This run uses the IHP SG13G2 PDK with a modified .lib file. The gates' delay, capacitance and power values were changed, so the results differ from those of the original IHP SG13G2. The other PDK files (.lef, .gds, wire RC) are unchanged.

File: src/rtl/signal_sequencer.sv
// signal_sequencer: four-way intersection phase controller.
// Latches pedestrian and turn requests and sequences MAIN, TURN and PED phases through
// timed all-red CLEAR intervals. Lamp outputs are registered decodes of the state register.
// Optional feature: define SIGNAL_AMBER_EN to insert an AMBER interval before every CLEAR
// that follows a green phase (adds the amber port and the AMBER_TIME parameter).
module signal_sequencer #(
  parameter int unsigned TIMER_W    = 8,
  parameter int unsigned MIN_GREEN  = 8,
  parameter int unsigned TURN_TIME  = 6,
  parameter int unsigned PED_TIME   = 10,
  parameter int unsigned CLEAR_TIME = 2
`ifdef SIGNAL_AMBER_EN
  ,
  parameter int unsigned AMBER_TIME = 3
`endif
) (
  input  logic       clock,
  input  logic       reset_n,
  input  logic       pedestrian_button,
  input  logic       turn_sensor,
  output logic       pedestrian_green,
  output logic       up_green,
  output logic       down_green,
  output logic       turn_green,
`ifdef SIGNAL_AMBER_EN
  output logic       amber,
`endif
  output logic [1:0] phase
);

  // Encodings of MAIN/TURN/PED equal their phase codes; AMBER reports phase 0.
  typedef enum logic [2:0] {
    StClear = 3'd0,
    StMain  = 3'd1,
    StTurn  = 3'd2,
    StPed   = 3'd3,
    StAmber = 3'd4
  } state_e;

  // A timed state of length N exits on the edge where the timer reads N-1.
  localparam logic [TIMER_W-1:0] TimerMax     = '1;
  localparam logic [TIMER_W-1:0] MinGreenLast = TIMER_W'(MIN_GREEN - 1);
  localparam logic [TIMER_W-1:0] TurnLast     = TIMER_W'(TURN_TIME - 1);
  localparam logic [TIMER_W-1:0] PedLast      = TIMER_W'(PED_TIME - 1);
  localparam logic [TIMER_W-1:0] ClearLast    = TIMER_W'(CLEAR_TIME - 1);
`ifdef SIGNAL_AMBER_EN
  localparam logic [TIMER_W-1:0] AmberLast    = TIMER_W'(AMBER_TIME - 1);
`endif

  state_e             state_q, state_d;
  state_e             nxt_q, nxt_d;
  state_e             green_exit;
  logic [TIMER_W-1:0] timer_q, timer_d;
  logic               ped_req_q, ped_req_d;
  logic               turn_req_q, turn_req_d;
  logic               last_ped_q, last_ped_d;

  // Where a green phase goes when it ends.
`ifdef SIGNAL_AMBER_EN
  assign green_exit = StAmber;
`else
  assign green_exit = StClear;
`endif

  // Next-state, phase timer and request latch logic.
  always_comb begin
    state_d    = state_q;
    nxt_d      = nxt_q;
    last_ped_d = last_ped_q;
    case (state_q)
      StClear: begin
        if (timer_q == ClearLast) state_d = nxt_q;
      end
      StMain: begin
        if ((timer_q >= MinGreenLast) && (ped_req_q || turn_req_q)) begin
          // With both pending, alternate on last_ped so neither request starves.
          if (ped_req_q && (!turn_req_q || !last_ped_q)) begin
            nxt_d      = StPed;
            last_ped_d = 1'b1;
          end else begin
            nxt_d      = StTurn;
            last_ped_d = 1'b0;
          end
          state_d = green_exit;
        end
      end
      StTurn: begin
        if (timer_q == TurnLast) begin
          state_d = green_exit;
          nxt_d   = StMain;
        end
      end
      StPed: begin
        if (timer_q == PedLast) begin
          state_d = green_exit;
          nxt_d   = StMain;
        end
      end
`ifdef SIGNAL_AMBER_EN
      StAmber: begin
        if (timer_q == AmberLast) state_d = StClear;
      end
`endif
      default: state_d = StClear;
    endcase

    if (state_d != state_q) begin
      timer_d = '0;
    end else if (timer_q == TimerMax) begin
      timer_d = timer_q;
    end else begin
      timer_d = timer_q + 1'b1;
    end

    // Entering a phase serves its request, overriding a same-cycle set.
    ped_req_d  = (ped_req_q || (pedestrian_button && (state_q != StPed))) &&
                 !((state_d == StPed) && (state_q != StPed));
    turn_req_d = (turn_req_q || (turn_sensor && (state_q != StTurn))) &&
                 !((state_d == StTurn) && (state_q != StTurn));
  end

  // State registers plus registered Moore decode of the current state onto the lamps.
  always_ff @(posedge clock) begin
    if (!reset_n) begin
      state_q          <= StClear;
      nxt_q            <= StMain;
      timer_q          <= '0;
      ped_req_q        <= 1'b0;
      turn_req_q       <= 1'b0;
      last_ped_q       <= 1'b0;
      pedestrian_green <= 1'b0;
      up_green         <= 1'b0;
      down_green       <= 1'b0;
      turn_green       <= 1'b0;
      phase            <= 2'd0;
`ifdef SIGNAL_AMBER_EN
      amber            <= 1'b0;
`endif
    end else begin
      state_q          <= state_d;
      nxt_q            <= nxt_d;
      timer_q          <= timer_d;
      ped_req_q        <= ped_req_d;
      turn_req_q       <= turn_req_d;
      last_ped_q       <= last_ped_d;
      pedestrian_green <= (state_q == StPed);
      up_green         <= (state_q == StMain) || (state_q == StTurn);
      down_green       <= (state_q == StMain);
      turn_green       <= (state_q == StTurn);
      if ((state_q == StMain) || (state_q == StTurn) || (state_q == StPed)) begin
        phase <= state_q[1:0];
      end else begin
        phase <= 2'd0;
      end
`ifdef SIGNAL_AMBER_EN
      amber            <= (state_q == StAmber);
`endif
    end
  end

endmodule

File: config.mk
export PLATFORM = ihp-sg13g2
export DESIGN_NAME = signal_sequencer
export DESIGN_NICKNAME = d
export VERILOG_FILES = /design/src/rtl/signal_sequencer.sv
export SDC_FILE = /design/constraint.sdc
export NUM_CORES = 1
export LEC_CHECK = 0
export BUFFER_PORTS_ARGS = -buffer_cell sg13g2_buf_2
export CAP_MARGIN = 30
export CORE_AREA = 20 20 83 86
export CTS_CLUSTER_DIAMETER = 100
export DETAILED_ROUTE_END_ITERATION = 8
export DIE_AREA = 0 0 103 106
export HOLD_SLACK_MARGIN = 0.08
export LIB_FILES = /design/modified/sg13g2_stdcell_typ_1p20V_25C.lib
export PLACE_DENSITY = 0.75
export SKIP_LAST_GASP = 1
export SYNTH_ARGS = -nofsm -noshare
export SYNTH_HDL_FRONTEND = slang
export SYNTH_SLANG_ARGS = --single-unit
File: constraint.sdc
create_clock -name clock -period 1.51 [get_ports clock]
set_input_delay 0.151 -clock clock [delete_from_list [all_inputs] [get_ports clock]]
set_output_delay 0.151 -clock clock [all_outputs]
set_load 0.05 [all_outputs]
File: ihp-sg13g2_excerpts/config.mk
# Excerpt of ihp-sg13g2/config.mk
# The design's config.mk overrides what is set with ?=.
export DONT_USE_CELLS += \
sg13g2_lgcp_1 \
sg13g2_sighold \
sg13g2_slgcp_1 \
sg13g2_dfrbp_2
export IO_PLACER_V ?= Metal2
export IO_PLACER_H ?= Metal3
export MIN_ROUTING_LAYER    ?= Metal2
export MAX_ROUTING_LAYER    ?= Metal5
File: ihp-sg13g2_excerpts/tech.lef
# Excerpt of ihp-sg13g2/lef/sg13g2_tech.lef
LAYER Metal1
  TYPE ROUTING ;
  DIRECTION HORIZONTAL ;
  PITCH 0.42 ;
  WIDTH 0.16 ;
END Metal1
LAYER Metal2
  TYPE ROUTING ;
  DIRECTION VERTICAL ;
  PITCH 0.48 ;
  WIDTH 0.20 ;
END Metal2
LAYER Metal3
  TYPE ROUTING ;
  DIRECTION HORIZONTAL ;
  PITCH 0.42 ;
  WIDTH 0.20 ;
END Metal3
LAYER Metal4
  TYPE ROUTING ;
  DIRECTION VERTICAL ;
  PITCH 0.48 ;
  WIDTH 0.20 ;
END Metal4
LAYER Metal5
  TYPE ROUTING ;
  DIRECTION HORIZONTAL ;
  PITCH 0.42 ;
  WIDTH 0.20 ;
END Metal5
# Excerpt of ihp-sg13g2/lef/sg13g2_stdcell.lef
SITE CoreSite
  CLASS CORE ;
  SIZE 0.48 BY 3.78 ;
END CoreSite
File: ihp-sg13g2_excerpts/setRC.tcl
# Excerpt of ihp-sg13g2/setRC.tcl
# kohm/um and pF/um, for estimates until the routed wires are extracted.
set_layer_rc -layer Metal2 -resistance 2.53519E-03 -capacitance 1.69121E-04
set_layer_rc -layer Metal3 -resistance 1.54329E-03 -capacitance 1.82832E-04
set_layer_rc -layer Metal4 -resistance 6.31424E-04 -capacitance 1.66454E-04
set_layer_rc -layer Metal5 -resistance 6.84051E-04 -capacitance 8.57431E-05
set_wire_rc -signal -resistance 2.07259E-03 -capacitance 1.73072E-04
set_wire_rc -clock -resistance 2.48603E-03 -capacitance 1.44812E-04
File: ihp-sg13g2_excerpts/modified/cells.lib
/* modified .lib (not the original values) */
/* Excerpt of the modified library that the flow read. Cells: for some kinds of gate, the type with
   the most instances after synthesis (run 1). It also covers part of the worst setup path after
   synthesis (run 1). Delay tables are given for some arcs of that path, cut to the rows and columns
   near its slews and loads. Where several tables fit an arc's edges, the slowest sets its delay;
   tables that set no delay on this path are left out. Further tables are examples, with their first
   few index points only. Everything else is left out. */
/* /design/modified/sg13g2_stdcell_typ_1p20V_25C.lib (modified) */
library (sg13g2_stdcell_typ_1p20V_25C) {
  delay_model : table_lookup;
  capacitive_load_unit (1,pf);
  leakage_power_unit : "1pW";
  time_unit : "1ns";
  voltage_unit : "1V";
  nom_voltage : 1.2;
  power_lut_template (POWER_7x7ds1) {
    variable_1 : input_transition_time;
    variable_2 : total_output_net_capacitance;
  }
  lu_table_template (TIMING_DELAY_7x7ds1) {
    variable_1 : input_net_transition;
    variable_2 : total_output_net_capacitance;
  }
  power_lut_template (passive_POWER_7x1ds1) {
    variable_1 : input_transition_time;
  }
  cell (sg13g2_a21oi_1) {
    area : 9.072;
    cell_leakage_power : 46.9356;
    pin (Y) {
      direction : "output";
      function : "!((A1*A2)+B1)";
      internal_power () {
        related_pin : "B1";
        rise_power (POWER_7x7ds1) {
          index_1 ("0.0186, 0.0966, 0.174");
          index_2 ("0.001, 0.0234, 0.039");
          values ( \
            "0.00297645, 0.00357032, 0.00351554", \
            "0.00289756, 0.00324001, 0.00330376", \
            "0.00310195, 0.00313841, 0.00321739" \
          );
        }
      }
    }
    pin (A1) {
      direction : "input";
      capacitance : 0.00226044;
    }
    pin (A2) {
      direction : "input";
      capacitance : 0.00228712;
    }
    pin (B1) {
      direction : "input";
      capacitance : 0.00215872;
    }
  }
  cell (sg13g2_a221oi_1) {
    area : 14.5152;
    pin (Y) {
      direction : "output";
      function : "!((A1*A2)+(B1*B2)+C1)";
      timing () {
        related_pin : "A2";
        timing_sense : negative_unate;
        timing_type : combinational;
        when : "(A1 * !B1 * !B2 * !C1)";
        cell_fall (TIMING_DELAY_7x7ds1) {
          index_1 ("0.0186, 0.0966");
          index_2 ("0.001, 0.0234");
          values ( \
            "0.043058, 0.121146", \
            "0.0689469, 0.150276" \
          );
        }
      }
    }
    pin (A1) {
      direction : "input";
      capacitance : 0.00222491;
    }
    pin (A2) {
      direction : "input";
      capacitance : 0.00225185;
    }
    pin (B1) {
      direction : "input";
      capacitance : 0.0021934;
    }
    pin (B2) {
      direction : "input";
      capacitance : 0.00226544;
    }
    pin (C1) {
      direction : "input";
      capacitance : 0.00214193;
    }
  }
  cell (sg13g2_and2_1) {
    area : 9.072;
    cell_leakage_power : 116.969;
    pin (X) {
      direction : "output";
      function : "(A*B)";
      timing () {
        related_pin : "A";
        timing_sense : positive_unate;
        timing_type : combinational;
        cell_rise (TIMING_DELAY_7x7ds1) {
          index_1 ("0.0186, 0.0966, 0.174");
          index_2 ("0.001, 0.0234");
          values ( \
            "0.0609937, 0.124275", \
            "0.0906082, 0.154785", \
            "0.110042, 0.174979" \
          );
        }
      }
      internal_power () {
        related_pin : "B";
        rise_power (POWER_7x7ds1) {
          index_1 ("0.0186, 0.0966");
          index_2 ("0.001, 0.0234, 0.039");
          values ( \
            "0.0116016, 0.0121991, 0.0122026", \
            "0.0112355, 0.0117704, 0.0119135" \
          );
        }
      }
    }
    pin (A) {
      direction : "input";
      capacitance : 0.00246628;
    }
    pin (B) {
      direction : "input";
      capacitance : 0.00246004;
    }
  }
  cell (sg13g2_buf_4) {
    area : 14.5152;
    cell_leakage_power : 158.556;
    pin (X) {
      direction : "output";
      function : "A";
      timing () {
        related_pin : "A";
        timing_sense : positive_unate;
        timing_type : combinational;
        cell_fall (TIMING_DELAY_7x7ds1) {
          index_1 ("0.0186, 0.0966, 0.174");
          index_2 ("0.001, 0.0936");
          values ( \
            "0.0655668, 0.132978", \
            "0.104837, 0.173308", \
            "0.130751, 0.201412" \
          );
        }
      }
    }
    pin (A) {
      direction : "input";
      capacitance : 0.00266555;
    }
  }
  cell (sg13g2_dfrbpq_1) {
    area : 48.9888;
    cell_leakage_power : 285.889;
    pin (Q) {
      direction : "output";
      function : "IQ";
      timing () {
        related_pin : "CLK";
        timing_sense : non_unate;
        timing_type : rising_edge;
        cell_fall (TIMING_DELAY_7x7ds1) {
          index_1 ("0.0186, 0.0966, 0.174");
          index_2 ("0.001, 0.0234");
          values ( \
            "0.161999, 0.219574", \
            "0.201489, 0.259196", \
            "0.228036, 0.285712" \
          );
        }
      }
    }
    pin (CLK) {
      direction : "input";
      capacitance : 0.00276968;
      internal_power () {
        rise_power (passive_POWER_7x1ds1) {
          index_1 ("0.0186, 0.0966");
          values ( \
            "0.0134771, 0.0130058" \
          );
        }
      }
    }
    pin (D) {
      direction : "input";
      capacitance : 0.00141962;
    }
    pin (RESET_B) {
      direction : "input";
      capacitance : 0.00508666;
    }
    ff (IQ,IQN) {
      clear : "RESET_B'";
      clocked_on : "CLK";
      next_state : "D";
    }
  }
  cell (sg13g2_inv_1) {
    area : 5.4432;
    cell_leakage_power : 51.6626;
    pin (Y) {
      direction : "output";
      function : "!(A)";
      timing () {
        related_pin : "A";
        timing_sense : negative_unate;
        timing_type : combinational;
        cell_rise (TIMING_DELAY_7x7ds1) {
          index_1 ("0.0186, 0.0966, 0.174");
          index_2 ("0.001, 0.0234, 0.039");
          values ( \
            "0.0226212, 0.0933866, 0.140951", \
            "0.0438167, 0.140117, 0.189576", \
            "0.0544052, 0.177133, 0.232361" \
          );
        }
      }
    }
    pin (A) {
      direction : "input";
      capacitance : 0.00278143;
    }
  }
  cell (sg13g2_nand2_1) {
    area : 7.2576;
    cell_leakage_power : 48.7474;
    pin (Y) {
      direction : "output";
      function : "!(A*B)";
      timing () {
        related_pin : "A";
        timing_sense : negative_unate;
        timing_type : combinational;
        cell_rise (TIMING_DELAY_7x7ds1) {
          index_1 ("0.0186, 0.0966");
          index_2 ("0.001, 0.0234, 0.039");
          values ( \
            "0.0165841, 0.063408, 0.0949701", \
            "0.0319051, 0.0945445, 0.127232" \
          );
        }
      }
    }
    pin (A) {
      direction : "input";
      capacitance : 0.00251076;
    }
    pin (B) {
      direction : "input";
      capacitance : 0.00259096;
    }
  }
  cell (sg13g2_nor2_1) {
    area : 7.2576;
    cell_leakage_power : 53.071;
    pin (Y) {
      direction : "output";
      function : "!(A+B)";
    }
    pin (A) {
      direction : "input";
      capacitance : 0.00291905;
    }
    pin (B) {
      direction : "input";
      capacitance : 0.0028023;
    }
  }
  cell (sg13g2_nor2b_2) {
    area : 12.7008;
    pin (Y) {
      direction : "output";
      function : "!(A+!B_N)";
      timing () {
        related_pin : "B_N";
        timing_sense : positive_unate;
        timing_type : combinational;
        cell_fall (TIMING_DELAY_7x7ds1) {
          index_1 ("0.0186, 0.0966, 0.174");
          index_2 ("0.001, 0.0468");
          values ( \
            "0.0665471, 0.123288", \
            "0.101498, 0.159236", \
            "0.124908, 0.183972" \
          );
        }
      }
    }
    pin (A) {
      direction : "input";
      capacitance : 0.00544478;
    }
    pin (B_N) {
      direction : "input";
      capacitance : 0.00257325;
    }
  }
  cell (sg13g2_o21ai_1) {
    area : 9.072;
    cell_leakage_power : 58.2544;
    pin (Y) {
      direction : "output";
      function : "!((A1+A2)*B1)";
      timing () {
        related_pin : "A1";
        timing_sense : negative_unate;
        timing_type : combinational;
        cell_rise (TIMING_DELAY_7x7ds1) {
          index_1 ("0.0186, 0.0966, 0.174");
          index_2 ("0.001, 0.0234, 0.039");
          values ( \
            "0.078873, 0.26388, 0.390561", \
            "0.112511, 0.302118, 0.429133", \
            "0.134383, 0.334843, 0.462323" \
          );
        }
      }
    }
    pin (A1) {
      direction : "input";
      capacitance : 0.00232637;
    }
    pin (A2) {
      direction : "input";
      capacitance : 0.00230501;
    }
    pin (B1) {
      direction : "input";
      capacitance : 0.00221464;
    }
  }
  cell (sg13g2_or2_2) {
    area : 10.8864;
    cell_leakage_power : 90.7843;
    pin (X) {
      direction : "output";
      function : "(A+B)";
    }
    pin (A) {
      direction : "input";
      capacitance : 0.00201399;
    }
    pin (B) {
      direction : "input";
      capacitance : 0.00187258;
    }
  }
  cell (sg13g2_or4_1) {
    area : 14.5152;
    pin (X) {
      direction : "output";
      function : "(A+B+C+D)";
      timing () {
        related_pin : "A";
        timing_sense : positive_unate;
        timing_type : combinational;
        cell_fall (TIMING_DELAY_7x7ds1) {
          index_1 ("0.0186, 0.0966, 0.174");
          index_2 ("0.001, 0.0234");
          values ( \
            "0.195641, 0.286957", \
            "0.223136, 0.314429", \
            "0.242969, 0.33492" \
          );
        }
      }
    }
    pin (A) {
      direction : "input";
      capacitance : 0.00212204;
    }
    pin (B) {
      direction : "input";
      capacitance : 0.00204766;
    }
    pin (C) {
      direction : "input";
      capacitance : 0.0020208;
    }
    pin (D) {
      direction : "input";
      capacitance : 0.00195348;
    }
  }
  cell (sg13g2_tiehi) {
    area : 7.2576;
    cell_leakage_power : 40.0656;
    pin (L_HI) {
      direction : "output";
      function : "1";
    }
  }
}
Results with the modified .lib:
# Use of the excerpt's cells after synthesis (run 1)
[synth_cells_by_type]
columns = ["lib_cell", "n", "area_um2"]
rows = [
  ["dfrbpq_1", 21, 1028.8],
  ["and2_1", 13, 117.9],
  ["nor2_1", 12, 87.1],
  ["a21oi_1", 11, 99.8],
  ["o21ai_1", 9, 81.6],
  ["nand2_1", 6, 43.5],
  ["inv_1", 5, 27.2],
  ["buf_4", 4, 58.1],
  ["a221oi_1", 3, 43.5],
  ["or2_2", 3, 32.7],
  ["or4_1", 1, 14.5],
  ["nor2b_2", 1, 12.7],
  ["tiehi", 1, 7.3],
  ["other types (17)", 40, 449.8],
  ["all cells", 130, 2104.6],
]

# Cell delays on the worst setup path before layout (run 1)
# No wires, ideal clock.
[synth_path_start]
path_kind = "reg-to-reg"
launch_clk_at_ns = 0.0000
[synth_path_arcs]
columns = ["lib_cell", "pins", "edge_in_out", "in_slew_ns", "fanout", "load_pF", "arc_delay_ns"]
rows = [
  ["dfrbpq_1", "CLK to Q", "rise to fall", 0.0000, 7, 0.0163, 0.1919],
  ["or4_1", "A to X", "fall to fall", 0.0613, 5, 0.0177, 0.2786],
  ["or4_2", "C to X", "fall to fall", 0.0933, 2, 0.0070, 0.2627],
  ["a21oi_2", "A2 to Y", "fall to rise", 0.0617, 2, 0.0046, 0.0600],
  ["a221oi_1", "A2 to Y", "rise to fall", 0.0398, 1, 0.0026, 0.0556],
  ["buf_4", "A to X", "fall to fall", 0.0603, 7, 0.0173, 0.0985],
  ["nor2b_2", "B_N to Y", "fall to fall", 0.0310, 1, 0.0014, 0.0726],
]
[synth_path_end]
arrival_ns = 1.0200
t_required_ns = 1.3865
setup_slack_ns = 0.3665

Results with the modified .lib:
==> results_dict.tcl, run 1 <==
set metrics [dict create \
    clock-root-buffer "buf_2" \
    yosysUniqueCellTypes 30 \
    grt-ovfl-total 0 \
    worstPathRequired_ns 1.59 \
    min_period_ns 1.39 \
    min-delay-start "reset_n" \
    grt_pass1_wl_mm 5.04 \
    synth-xor-area-share 0 \
    synth.area.mux_share 0 \
    cp_max_fo 7 \
    die_h_um 106 \
    drv_fanout 0 \
    antenna_found_initial 0 \
    r2r_end "timer_q[7]$_SDFFE_PP0N_" \
    regArea_um2 1030 \
    tap_cells 0 \
    nets 169 \
    fin_crit_sh 0.923 \
    fp.dieW_um 103 \
    fin_skew_ns 0.00889 \
    grt_pass1_vias 851 \
    hpwl_mm 2.43 \
    synthesis.instances 130 \
    cts.htree.levels 2 \
    fill_cells 208 \
    rows 16 \
    synth-compound-area-share 0.140 \
    io_pins 10 \
    hold_end "pedestrian_green$_SDFF_PN0_" \
    globalRouteTotalUtil 0.0429 \
    utilization 0.620 \
    drc 0 \
    layout_common_cells "21 x dfrbpq_1, 21 x tiehi, 14 x buf_2, 13 x and2_1, 12 x nor2_1" \
    cp-start-kind "flop" \
    r2r_slack_ns 0.12 \
    gp_congestion 0.462 \
    yosys.area_share.simple 0.312 \
    synth_comb_area_leader "simple AND/OR/NAND/NOR gates" \
    fp.dieArea_um2 10900 \
    cts_setup_buffers 0 \
    routedWlPerCell_um 18.5 \
    finalPower_mw 1.27 \
    synth_area_um2 2100 \
    drive_above_1_share 0.139 \
    core_um2 3770 \
    cts_sinks 21 \
    fmax_ghz 0.717 \
    avgSynthCellArea_um2 16.2 \
    grt_max_degree 9 \
    ys.flop_type "dfrbpq_1" \
    drt-pass1-iter-count 4 \
    area_delta_synth_final_pct 11.2 \
    rr_worst_depth 5 \
    num_vias 912 \
    drt_wl_total_mm 3.08 \
    cts_tree "done" \
    setup_viol 0 \
    ant_nets 0 \
    peakVddDrop_uv 2260 \
    clockBufferDepth 2 \
    worstMarginPinSlew_ns 0.310 \
    slew_viol_final 0 \
    critPathKind "reg2reg" \
    cts-resized-gates 0 \
    hold_path.class "in2reg" \
    place_inst 158 \
    insertion_delay_ns 0.20 \
    status "completed" \
    power.density_nw_per_um2 543 \
    placed_area_um2 2280 \
    drv_cap 0 \
    end_kind "flop" \
    io_buffers 9 \
    hold-path-cell-count 2 \
    initialDrtViolationCount 77 \
    rsz0062_at_grt "false" \
    multi_input_area_um2 953 \
    vias_per_cell 5.49 \
    cts_buffers 5 \
    fin_cells 166 \
    slew_headroom 0.876 \
    yosysSeqAreaShare 0.489 \
    synth_seq_cells 21 \
    path_clk_slew_ns 0.06 \
    cts_hold_buf 0 \
    antenna_cells 0 \
    arrival_ns 1.47 \
    tns_ns 0 \
    p_leak_nw 63.9 \
    hold_viol 0 \
    timing.rr.start "timer_q[4]$_SDFFE_PP0N_" \
    yosysWarningCount 1 \
    start_util 0.558 \
    fin_area_um2 2340 \
]
## Yosys cell counts, types with 4 or more instances
library cell  count  area, um^2
a21oi_1          11        99.8
a22oi_1           4        43.4
and2_1           13         118
and3_1            5        63.5
buf_4             4        58.1
dfrbpq_1         21        1030
inv_1             5        27.2
nand2_1           6        43.5
nand2b_1          4        36.3
nor2_1           12        87.1
nor2b_1           8        72.6
o21ai_1           9        81.6
## power breakdown
part           switching (mW)  internal (mW)  total (mW)
registers              0.0112          0.944       0.955
clock network           0.115         0.0731       0.188
logic                  0.0682         0.0612       0.129
total                   0.194           1.08        1.27
## metrics by stage
step | worst slack [ns] | hold WS, ns
after floorplan | 0.367 | 0.268
after global placement | 0.199 | 0.280
after detailed placement | 0.136 | 0.287
after CTS | 0.112 | 0.0943
after global routing | 0.0186 | 0.0817
final | 0.116 | 0.105
## how the worst max path moves through the flow
stage	startpoint	endpoint	slack (ns)
after global routing	timer_q[4]$_SDFFE_PP0N_	timer_q[7]$_SDFFE_PP0N_	0.02
after floorplan	timer_q[4]$_SDFFE_PP0N_	timer_q[7]$_SDFFE_PP0N_	0.37
final	timer_q[4]$_SDFFE_PP0N_	timer_q[7]$_SDFFE_PP0N_	0.12
after global placement	timer_q[4]$_SDFFE_PP0N_	timer_q[7]$_SDFFE_PP0N_	0.20
after CTS	timer_q[4]$_SDFFE_PP0N_	timer_q[4]$_SDFFE_PP0N_	0.11
after detailed placement	timer_q[4]$_SDFFE_PP0N_	timer_q[7]$_SDFFE_PP0N_	0.14
## cell type report
cell class / count / area share
clock buffers: 5 / 0.0194
repair buffers: 14 / 0.0504
clock inverters: 3 / 0.00698
multi-input cells: 97 / 0.407
flip-flops and latches: 21 / 0.440
tie cells: 21 / 0.0651
inverters: 5 / 0.0116
## kinds of logic after synthesis
| kind of cell | count (synthesis) |
|---|---|
| AND/OR/NAND/NOR | 68 |
| AO/OA/AOI/OAI | 29 |
| flip-flops | 21 |
| buffers and inverters | 11 |
| other | 1 |
## worst max-delay path, cell delays in order, from the launching register on
cell,delay [ns]
dfrbpq_1,0.24
or4_1,0.31
nor3_2,0.13
a22oi_1,0.13
a221oi_1,0.30
nor2b_2,0.17
## routing by layer
layer / wire length, um / global-route usage / share of wire
Metal3: 1270 / 0.0599 / 0.41
Metal5: 0 / 0 / 0
Metal4: 60 / 0 / 0.019
Metal2: 1750 / 0.121 / 0.57
## registers in the layout (all words and copies together) (netlist names)
register,flops
down_green,1
last_ped_q,1
nxt_q,2
ped_req_q,1
pedestrian_green,1
phase,2
state_q,2
timer_q,8
turn_green,1
turn_req_q,1
up_green,1
No activity file was read; power rests on OpenSTA's default activity.
==> run 2, diff against run 1 <==
Settings changed: ABC_AREA set to 1, CELL_PAD_IN_SITES_DETAIL_PLACEMENT set to 0, CELL_PAD_IN_SITES_GLOBAL_PLACEMENT set to 2, CORE_AREA 20 20 83 86 to unset, CORE_MARGIN set to 20, CORE_UTILIZATION set to 37, DIE_AREA 0 0 103 106 to unset, PLACE_DENSITY 0.75 to 0.78.
Results with the modified .lib:
==> run 2 against run 1 <==
Effect of this change: maximum frequency rose by 42%; clock power rose by 31%; sequential share of layout area rose by 1.7 points; critical path depth rose by 2; wire length fell by 8.7%; non-clock buffer count fell by 5; total power rose by 25%; clock skew fell by 0.0023 ns; synthesized cell count did not move; critical endpoint is now timer_q[1]$_SDFFE_PP0N_; register-to-register slack improved by 0.41 ns; die area rose by 16%; highest routed layer unchanged.
==> results_dict.tcl, run 2 <==
set metrics [dict create \
    cts.htree.levels 2 \
    synthesis.instances 130 \
    ys.flop_type "dfrbpq_1" \
    p_sw_mw 0.310 \
    yosysUniqueCellTypes 18 \
    rsz0062_at_grt "false" \
    r2r_end "timer_q[1]$_SDFFE_PP0N_" \
    regArea_um2 1030 \
    cts_sinks 21 \
    grt-ovfl-total 0 \
    p_leak_nw 114 \
    critPathKind "reg2reg" \
    path_clk_slew_ns 0.05 \
    start_util 0.397 \
    status "completed" \
    num_vias 800 \
    cpPeakStageDelay_ns 0.25 \
    drv_fanout 0 \
    grt_pass1_wl_mm 4.73 \
    worstPathRequired_ns 1.58 \
    area_delta_synth_final_pct 15.9 \
    io_buffers 9 \
    combPwrFrac 0.178 \
    io_pins 10 \
    slew_headroom 0.941 \
    die_h_um 112 \
    antenna_found_initial 0 \
    drive_above_1_share 0.145 \
    regMostFlops "timer_q" \
    globalRouteTotalUtil 0.0350 \
    synth_comb_area_leader "simple AND/OR/NAND/NOR gates" \
    timing.rr.start "timer_q[0]$_SDFFE_PP0N_" \
    grt_max_degree 9 \
    synth_area_leaders "dfrbpq_1 53%, nand2_1 8.6%, a21oi_1 5.1%, inv_1 5.0%, nand3_1 4.2%" \
    setup_viol 0 \
    avgSynthCellArea_um2 14.9 \
    drv_cap 0 \
    synth-xor-area-share 0.0299 \
    nets 169 \
    fin_crit_sh 0.652 \
    routedWlPerCell_um 16.9 \
    crit_chain "nand3_1 > nor2_2 > nand3_1 > nor2_2 > nand2_2 > nand2b_1 > nor2b_2" \
    multi_input_area_um2 802 \
    fmax_ghz 1.02 \
    end_kind "flop" \
    synth.area.mux_share 0 \
    drt_wl_total_mm 2.81 \
    insertion_delay_ns 0.19 \
    drc 0 \
    pwr-share-seq 0.667 \
    cts_buffers 5 \
    cts_tree "done" \
    ant_nets 0 \
    r2r_slack_ns 0.53 \
    grt_pass1_vias 850 \
    hold_path.class "in2reg" \
    drt-pass1-iter-count 4 \
    initialDrtViolationCount 24 \
    rr_worst_depth 7 \
    yosysWarningCount 1 \
    synth_most_common_cell "nand2_1" \
    peakVddDrop_uv 3370 \
    hold_ws_ns 0.132 \
    layout_common_cells "23 x nand2_1, 21 x inv_1, 21 x dfrbpq_1, 21 x tiehi" \
    fill_cells 321 \
    worstMarginPinSlew_ns 0.147 \
    crit_path_top_delay_cell "dfrbpq_1" \
    cts_setup_buffers 0 \
    clock-root-buffer "buf_4" \
    fp.dieW_um 112 \
    yosys.area_share.simple 0.331 \
    synth.top_cell.area_share 0.529 \
    hold_viol 0 \
    gp_congestion 0.472 \
    core_um2 4900 \
    cp_max_fo 6 \
    synth_area_um2 1940 \
    yosysSeqAreaShare 0.529 \
    synth_common_cells "23 x nand2_1, 21 x dfrbpq_1, 18 x inv_1" \
    power.density_nw_per_um2 704 \
    yosysTopAreaCell "dfrbpq_1" \
    tap_cells 0 \
    cts-resized-gates 0 \
    endpoint "timer_q[1]$_SDFFE_PP0N_" \
    clockBufferDepth 2 \
    fp.dieArea_um2 12600 \
    antenna_cells 0 \
    utilization 0.460 \
    synth-compound-area-share 0.0514 \
    synth_seq_cells 21 \
    cts_hold_buf 0 \
    min_period_ns 0.984 \
    arrival_ns 1.05 \
    fin_skew_ns 0.00655 \
    p_int_mw 1.27 \
    largest_register_ff_count 8 \
    tns_ns 0 \
    final_common_cell "nand2_1" \
    cp-startpoint "timer_q[0]$_SDFFE_PP0N_" \
    hpwl_mm 2.24 \
    cp-start-kind "flop" \
    slew_viol_final 0 \
    rows 18 \
    switching_share 0.196 \
    vias_per_cell 4.82 \
    power_frac_clock 0.155 \
]
[run 2: metrics by stage]
step / setup WS, ns / instances / total power [mW] / cell area [um^2]
5_1_grt: 0.355 / 166 / 1.66 / 2250
6_report: 0.526 / 166 / 1.58 / 2250
3_5_place_dp: 0.513 / 158 / 1.35 / 2160
4_1_cts: 0.495 / 166 / 1.60 / 2250
3_3_place_gp: 0.524 / 158 / 1.35 / 2160
2_1_floorplan: 0.669 / 150 / 1.29 / 2090
[run 2: logic make-up (layout without fill, tap and decap cells)]
group | after synthesis | in the layout
simple gates | 74 | 74
flops | 21 | 21
buf+inv | 19 | 35
compound gates | 11 | 11
xor+xnor | 4 | 4
other cells | 1 | 21
[run 2: layer usage]
layer | GRT usage | routed length, um
Metal4 | 0 | 37
Metal2 | 0.0820 | 1470
Metal5 | 0 | 0
Metal3 | 0.0606 | 1300
[run 2: how the worst min path moves through the flow]
stage / from / to / slack, ns / cells after the start
floorplan: nxt_q[1]$_SDFFE_PN0P_ / nxt_q[1]$_SDFFE_PN0P_ / 0.26 / 2
global placement: last_ped_q$_SDFFE_PN0P_ / last_ped_q$_SDFFE_PN0P_ / 0.28 / 2
detailed placement: last_ped_q$_SDFFE_PN0P_ / last_ped_q$_SDFFE_PN0P_ / 0.28 / 2
CTS: reset_n / ped_req_q$_SDFF_PN0_ / 0.13 / 3
global route: reset_n / ped_req_q$_SDFF_PN0_ / 0.13 / 3
finish: reset_n / ped_req_q$_SDFF_PN0_ / 0.13 / 3
[run 2: area by class of cell]
type,instances,share of cell area
Inverter,18,0.0435
Multi-Input combinational cell,89,0.356
Clock buffer,5,0.0322
Clock inverter,3,0.00725
Tie cell,21,0.0677
Sequential cell,21,0.457
Timing Repair Buffer,9,0.0363
[run 2: power by group through the flow]
stage | Combinational [mW] | Sequential (mW) | Clock (mW)
2_1_floorplan | 0.207 | 1.08 | 0
3_3_place_gp | 0.284 | 1.07 | 0
3_5_place_dp | 0.283 | 1.07 | 0
4_1_cts | 0.288 | 1.06 | 0.258
5_1_grt | 0.323 | 1.06 | 0.276
6_report | 0.282 | 1.06 | 0.246
[run 2: critical path: cells and delay by family (launching register included)]
family	cells	cell delay (ns)
simple gates	7	0.61
flops	1	0.25
==> run 3, diff against run 2 <==
Settings changed: CORE_UTILIZATION 37 to 34, PLACE_DENSITY 0.78 to 0.76.
Clock period 1.51 ns to 0.9 ns, I/O delays scaled along.
Results with the modified .lib:
==> run 3 against run 2 <==
Effect of this change: the run now ends with negative setup slack unresolved; clock-buffer cell count is the same; core utilization grew 2.0 points; hold slack lost 0.031 ns; critical path depth is the same; largest power group unchanged; sequential share of layout area shrank 5.6 points; total power grew 76%; wire length grew 20%; clock skew shrank 0.0020 ns; largest cell class unchanged; cell count grew 19%; non-clock buffer count grew 32; via count grew 16%.
==> results_dict.tcl, run 3 (synthesized netlist as in run 2, its figures left out) <==
set metrics [dict create \
    status "finished, violations left" \
    violations "negative setup slack" \
    worst_slack_ns -0.00186 \
    setup_viol 1 \
    clockBufferDepth 2 \
    min_period_ns 0.902 \
    die_h_um 116 \
    clock-root-buffer "buf_4" \
    tap_cells 0 \
    fill_cells 337 \
    end_kind "flop" \
    cts.htree.levels 2 \
    routedWlPerCell_um 17.1 \
    rsz0062_at_grt "true" \
    cp_common_cell "nand3_1" \
    io_pins 10 \
    hold_viol 0 \
    slew_headroom 0.947 \
    drv_fanout 0 \
    drt_wl_total_mm 3.38 \
    gp_congestion 0.484 \
    drv_cap 0 \
    crit_path_top_delay_cell "dfrbpq_2" \
    fin_crit_sh 1.00 \
    fp.dieW_um 116 \
    grt_pass1_wl_mm 5.44 \
    cts_tree "done" \
    grt_pass1_vias 946 \
    cts_buffers 5 \
    initialDrtViolationCount 42 \
    antenna_found_initial 0 \
    hpwl_mm 2.52 \
    peakVddDrop_uv 24300 \
    placed_area_um2 2300 \
    power.density_nw_per_um2 1070 \
    drc 0 \
    insertion_delay_ns 0.19 \
    cts_sinks 21 \
    grt_max_degree 9 \
    worstPathRequired_ns 0.98 \
    num_vias 928 \
    p_leak_nw 123 \
    antenna_cells 0 \
    fin_skew_ns 0.00455 \
    vias_per_cell 4.69 \
    drt-pass1-iter-count 4 \
    drive_above_1_share 0.283 \
    final_common_cell "buf_1" \
    cp_max_fo 4 \
    utilization 0.480 \
    critPathKind "reg2reg" \
    rows 19 \
    cpPeakStageDelay_ns 0.21 \
    largest_register_ff_count 8 \
    path_clk_slew_ns 0.05 \
    cp-start-kind "flop" \
    layout_common_cells "30 x buf_1, 21 x tiehi, 14 x inv_1, 14 x nand2_1, 14 x dfrbpq_1" \
    hold_path.class "in2reg" \
    io_buffers 9 \
    arrival_ns 0.98 \
    slew_viol_final 0 \
    fin_area_um2 2600 \
    grt-ovfl-total 0 \
    start_util 0.359 \
    worstMarginPinSlew_ns 0.133 \
    globalRouteTotalUtil 0.0363 \
    crit_chain "nand3_1 > nor2_2 > nand3_1 > buf_1 > nor3_1 > a21oi_1 > nor2b_1" \
    area_delta_synth_final_pct 33.6 \
    fp.dieArea_um2 13400 \
    regMostFlops "timer_q" \
    nets 201 \
    core_um2 5410 \
    ant_nets 0 \
    fmax_ghz 1.11 \
]
## run 3: cell count changes in the layout (fill, tap and decap cells not counted), sizes merged
cell / previous run / this run
dlygate4sd3: 0 / 1
buf: 14 / 45
## run 3: report_power, final
| part | internal [mW] | switching [mW] |
|---|---|---|
| logic | 0.276 | 0.325 |
| clock network | 0.213 | 0.204 |
| registers | 1.73 | 0.0412 |
| total | 2.22 | 0.570 |
## run 3: routing by layer
| layer | global-route usage | wire (um) |
|---|---|---|
| Metal2 | 0.0894 | 1880 |
| Metal5 | 0 | 0 |
| Metal4 | 0 | 46 |
| Metal3 | 0.0593 | 1450 |
## run 3: area by class of cell
cell class	count	area, um^2	area share
Clock buffer	5	72.6	0.0280
Clock inverter	3	16.3	0.00629
Inverter	18	118	0.0454
Multi-Input combinational cell	89	871	0.335
Sequential cell	21	1040	0.401
Tie cell	21	152	0.0587
Timing Repair Buffer	41	325	0.125
## run 3: worst max-delay path, delay by kind of cell, from the launching register on
kind / cells / cell delay (ns)
flip-flops: 1 / 0.21
AND/OR/NAND/NOR: 5 / 0.43
buffers and inverters: 1 / 0.10
AO/OA/AOI/OAI: 1 / 0.04
## run 3: metrics by stage
| step | setup TNS (ns) | power, mW | worst slack (ns) | std cells | hold slack, ns |
|---|---|---|---|---|---|
| 6_report | -0.00186 | 2.79 | -0.00186 | 198 | 0.101 |
| 4_1_cts | -0.0131 | 2.76 | -0.0103 | 192 | 0.0940 |
| 3_3_place_gp | -0.115 | 2.30 | -0.0255 | 177 | 0.273 |
| 3_5_place_dp | -0.249 | 2.31 | -0.0476 | 177 | 0.278 |
| 5_1_grt | -0.611 | 2.94 | -0.101 | 198 | 0.0877 |
| 2_1_floorplan | 0 | 2.16 | 0.0593 | 150 | 0.228 |
## run 3: path summary, 6_finish.rpt
kind,from,end,slack (ns),cells after the start
max,timer_q[0]$_SDFFE_PP0N_,timer_q[6]$_SDFFE_PP0N_,-0.002,7
min,turn_sensor,turn_req_q$_SDFF_PN0_,0.10,4
max reg2reg,timer_q[0]$_SDFFE_PP0N_,timer_q[6]$_SDFFE_PP0N_,-0.002,7
min reg2reg,nxt_q[1]$_SDFFE_PN0P_,nxt_q[1]$_SDFFE_PN0P_,0.28,2
## run 3: timing repair
action,CTS,global route
pin swaps,5,13
setup endpoints to repair,8,15
gates resized for setup,5,29
hold endpoints to repair,2,0
setup buffers,6,6
hold buffers,1,0
